File: src/rtl/avg_filter_multi.sv
// avg_filter_multi: time-multiplexed boxcar low-pass filter over CHANNELS interleaved PCM channels
// ports: CLOCK_50/reset (sync, active-high); in_valid/in_ready/in_data input frame handshake;
// bypass selects raw frame on output; flush clears history; out_valid pulses with out_data;
// dropped pulses when a frame is offered while not ready
module avg_filter_multi #(
  parameter int WIDTH = 24,
  parameter int CHANNELS = 2,
  parameter int DEPTH_LOG2 = 4
) (
  input  logic                      CLOCK_50,
  input  logic                      reset,
  input  logic                      in_valid,
  output logic                      in_ready,
  input  logic [CHANNELS*WIDTH-1:0] in_data,
  input  logic                      bypass,
  input  logic                      flush,
  output logic                      out_valid,
  output logic [CHANNELS*WIDTH-1:0] out_data,
  output logic                      dropped
);
  localparam int DEPTH = 1 << DEPTH_LOG2;
  localparam int AW = WIDTH + DEPTH_LOG2;
  localparam int CW = CHANNELS > 1 ? $clog2(CHANNELS) : 1;
  typedef enum logic [1:0] {CLEAR, IDLE, PROC, DONE} state_t;
  state_t state;
  logic [WIDTH-1:0] hist [CHANNELS][DEPTH];
  logic signed [AW-1:0] acc [CHANNELS];
  logic [DEPTH_LOG2-1:0] wptr, clr_cnt;
  logic [CW-1:0] ch;
  logic [CHANNELS*WIDTH-1:0] latched;
  logic flush_pending;
  logic [WIDTH-1:0] new_s, old_s;
  logic signed [AW-1:0] sum;
  assign in_ready = state == IDLE && !flush_pending && !flush;
  always_comb begin
    new_s = latched[ch*WIDTH +: WIDTH];
    old_s = hist[ch][wptr];
    sum = acc[ch] + $signed({{DEPTH_LOG2{new_s[WIDTH-1]}}, new_s}) - $signed({{DEPTH_LOG2{old_s[WIDTH-1]}}, old_s});
  end
  always_ff @(posedge CLOCK_50) begin
    if (reset) begin
      state <= CLEAR;
      clr_cnt <= '0;
      wptr <= '0;
      ch <= '0;
      out_data <= '0;
      out_valid <= 1'b0;
      dropped <= 1'b0;
      flush_pending <= 1'b0;
      for (int c = 0; c < CHANNELS; c++) acc[c] <= '0;
    end else begin
      out_valid <= 1'b0;
      dropped <= in_valid && !in_ready;
      unique case (state)
        CLEAR: begin
          for (int c = 0; c < CHANNELS; c++) hist[c][clr_cnt] <= '0;
          clr_cnt <= clr_cnt + 1'b1;
          if (&clr_cnt) begin
            for (int c = 0; c < CHANNELS; c++) acc[c] <= '0;
            wptr <= '0;
            state <= IDLE;
          end
        end
        IDLE: begin
          if (flush || flush_pending) begin
            flush_pending <= 1'b0;
            state <= CLEAR;
          end else if (in_valid) begin
            latched <= in_data;
            ch <= '0;
            state <= PROC;
          end
        end
        PROC: begin
          acc[ch] <= sum;
          hist[ch][wptr] <= new_s;
          if (flush) flush_pending <= 1'b1;
          if (ch == CW'(CHANNELS - 1)) begin
            wptr <= wptr + 1'b1;
            state <= DONE;
          end else ch <= ch + 1'b1;
        end
        DONE: begin
          // arithmetic shift by DEPTH_LOG2 is just the upper WIDTH bits of the accumulator
          for (int c = 0; c < CHANNELS; c++)
            out_data[c*WIDTH +: WIDTH] <= bypass ? latched[c*WIDTH +: WIDTH] : acc[c][AW-1:DEPTH_LOG2];
          out_valid <= 1'b1;
          if (flush) flush_pending <= 1'b1;
          state <= IDLE;
        end
        default: state <= CLEAR;
      endcase
    end
  end
endmodule

File: config.mk
export PLATFORM = asap7
export DESIGN_NAME = avg_filter_multi
export DESIGN_NICKNAME = d
export VERILOG_FILES = /design/src/rtl/avg_filter_multi.sv
export SDC_FILE = /design/constraint.sdc
export NUM_CORES = 2
export LEC_CHECK = 0
export BUFFER_PORTS_ARGS = -buffer_cell BUFx2_ASAP7_75t_R
export CORE_ASPECT_RATIO = 0.7
export CORE_MARGIN = 1
export CORE_UTILIZATION = 25
export CORNER = TC
export DETAILED_ROUTE_END_ITERATION = 6
export HOLD_SLACK_MARGIN = 15.0
export SLEW_MARGIN = 10
export SYNTH_ARGS = -nofsm -noshare
export SYNTH_HDL_FRONTEND = slang
export SYNTH_SLANG_ARGS = --single-unit
export TNS_END_PERCENT = 30
File: constraint.sdc
# times in ps, capacitances in fF
create_clock -name CLOCK_50 -period 760 [get_ports CLOCK_50]
set_clock_uncertainty 10 [all_clocks]
set_input_delay 38 -clock CLOCK_50 [delete_from_list [all_inputs] [get_ports CLOCK_50]]
set_output_delay 38 -clock CLOCK_50 [all_outputs]
set_load 0.5 [all_outputs]
==> metrics.csv <==
metric;value;unit
Worst EP required;819;ps
gr usage total;8.391;%
total gr overflow;0;
DR top layer;M6;
IO Pins;104;
top-count cell post-synth;DFFHQNx1;
Avg Vias per Cell;9.342;
WL final;20110;um
std cell rows;155;
Fmax;1296;MHz
Core ar.;2506;um2
1st-iter DRT viols;1308;
diode count;0;
ys flop type;DFFHQNx1;
period utilization;101.5;%
Pwr Total;0.003492;W
Synth Instances;4341;
global-route wire length before repair;27500;um
Reg clk slew, reported paths;20;ps
DP Worst Slack;-7.642;ps
Max Root-Sink Buffers;3;
synthesized cell area;628.3;um2
synth top area cells;DFFHQNx1 43%, OAI22x1 19%, OA211x2 6.3%;
power per cell area;5075;nW/um2
CP Max Fanout;28;
NumNets Final;4589;
Reg2Reg Capture Point;acc[0][26];
R2R cell count;21;
Placer Congestion;0.5944;
wire length per cell;4.011;um
worst hold path type;input port to flop;
slew at the pin closest to its max-slew limit;268.4;ps
WHS Path Cells;6;
synthesis-stage register bit count;935;
Area after DPL;635.3;um2
# Max-Cap Violations;0;
vias in the first global route;38940;
largest net degree at the start of global routing;56;
Ys Warns;1;
dpl hpwl;12540;um
Period minus WS final;771.6;ps
layout cell share with drive strength beyond 1;34.47;%
Max transition margin;16.14;%
Die ar.;2721;um2
insertion delay to the later sink of the worst-skew pair;96;ps
Initial Util;25.07;%
PortBufs;103;
Fin. Hold Viols;0;
M2 wire length;8125;um
Final Max Tran Viols;0;
Post-synth ARST share;0;%
crit path DAT;830;ps
Syn Nets;4421;
syn avg cell area;0.1447;um2
final hold slack;23.20;ps
failing checks;negative setup slack;
status;finished with violations;
DR WL M3;8221;um
Die Wd;61.92;um
antenna-violating nets left;0;
Root Buffer;BUFx16f;
RSZ-0062 raised after global routing;true;
CP endpoint kind;flop;
Synth cell types;38;
Core Util, Final;27.46;%
final worst slack;-11.60;ps
# setup viols final;8;
TritonCTS Buffers;46;
Hold EP;latched[23];
final instance area;688.1;um2
DR WL M4;3481;um
Area growth, synth to finish;9.516;%
crit path launch type;flop;
H-tree levels;2;
post-synth top area cell;DFFHQNx1;
Pre-Repair DR Iteration Count;6;
static leakage;674.2;nW
DIE HEIGHT;43.94;um
hold path startpoint;in_data[23];
TritonCTS Sinks;935;
top cell type's share of synthesized area;43.39;%
Post-route DRC;0;
CTS tree;built;
critical path class;flop to flop;
Max VDD drop;0.004596;V
via count;46830;
sequential area share after synthesis;43.39;%
Commonest cells post-synth;935 x DFFHQNx1, 811 x OAI22x1, 488 x BUFx2, 340 x OA211x2, 334 x INVx1;
FF-to-FF setup slack;-12;ps
-- per-stage QoR --
stage	setup TNS (ps)	instances
global placement	-10.68	4625
finish	-55.93	5013
CTS	0	4964
global route	-81.75	5013
floorplan	0	4341
detailed placement	-28.65	4625
-- cell type report --
type	instances	area (um2)
fillers	10020	1818
multi-input cells	2578	305.3
flip-flops and latches	935	272.7
repair buffers	611	54.70
clock buffers	72	24.79
inverters	335	14.81
well taps	467	13.62
clock inverters	13	2.012
repair inverters	2	0.1750
-- power by group --
| part | total, W | switching (W) | internal (W) |
|---|---|---|---|
| Clock | 0.00128 | 0.000538 | 0.000737 |
| Sequential | 0.00178 | 0.000119 | 0.00166 |
| Combinational | 0.000435 | 0.000181 | 0.000254 |
| Total | 0.00349 | 0.000838 | 0.00265 |
-- kinds of logic after synthesis --
family,after synthesis,share of synthesized area (%)
flops,935,43.39
compound gates,1608,33.56
xor+xnor,55,1.411
buf+inv,828,8.103
simple gates,860,12.07
fa+ha+maj,55,1.462
-- how the worst max path moves through the flow --
stage / startpoint / to / slack [ps] / depth (start not counted)
after floorplan: flop / acc[0][26] / 2 / 24
after global placement: flop / acc[0][26] / -5 / 20
after detailed placement: wptr[1] / acc[1][25] / -8 / 17
after CTS: flop / acc[0][26] / 0.9 / 20
after global routing: flop / acc[0][26] / -13 / 21
final: flop / acc[0][26] / -12 / 21
-- routing by layer --
metal	vias up	track usage [%]
M7	-	0
M6	0	0.1034
M5	12	0.6888
M4	291	4.583
M3	4065	14.16
M2	26640	21.99
M1	15830	-
-- registers in the layout, summed over array words and instances (netlist names), named ones only --
| register | cells |
|---|---|
| acc | 56 |
| ch | 1 |
| clr_cnt | 4 |
| dropped | 1 |
| flush_pending | 1 |
| hist | 768 |
| latched | 48 |
| out_data | 48 |
| out_valid | 1 |
| state | 2 |
| wptr | 4 |
-- worst max-delay path: stages (launching register included) --
cell and delay (ps):
DFFHQNx3 77, BUFx6f 29, BUFx12f 20, BUFx12f 19, AND2x4 36, AO21x1 27
OA211x2 33, OR4x2 57, XNOR2x2 36, OR2x2 21, FAx1 26, MAJx2 40
MAJx2 31, AO21x1 24, AO21x1 26, AO21x1 27, AO32x1 38, AO32x1 43
AOI21x1 21, OA21x2 26, XNOR2x2 38, OAI22x1 15
-- timing repair --
item                       in CTS  in global routing
resized for setup               5                 59
setup endpoints to repair      16                 20
setup buffers                  14                 42
hold endpoints to repair       69                  0
gates cloned                    0                  9
pin swaps                      11                 45
hold buffers                  240                  0
-- placed cells by master, fill, tap and decap left out, types with 28 or more instances in the layout --
master / Yosys / final
AND2x2: 180 / 177
AO21x1: 212 / 209
AO33x2: 30 / 30
AOI211x1: 48 / 48
BUFx2: 488 / 350
BUFx24: 0 / 46
BUFx3: 3 / 191
BUFx6f: 1 / 52
DFFHQNx1: 935 / 931
INVx1: 334 / 329
MAJx2: 28 / 28
NAND2x1: 271 / 271
NOR2x1: 65 / 65
OA211x2: 340 / 340
OA21x2: 28 / 28
OA22x2: 48 / 48
OAI21x1: 28 / 28
OAI22x1: 811 / 811
OR2x2: 126 / 123
OR3x1: 179 / 179
(Power assumes the default switching activity.)
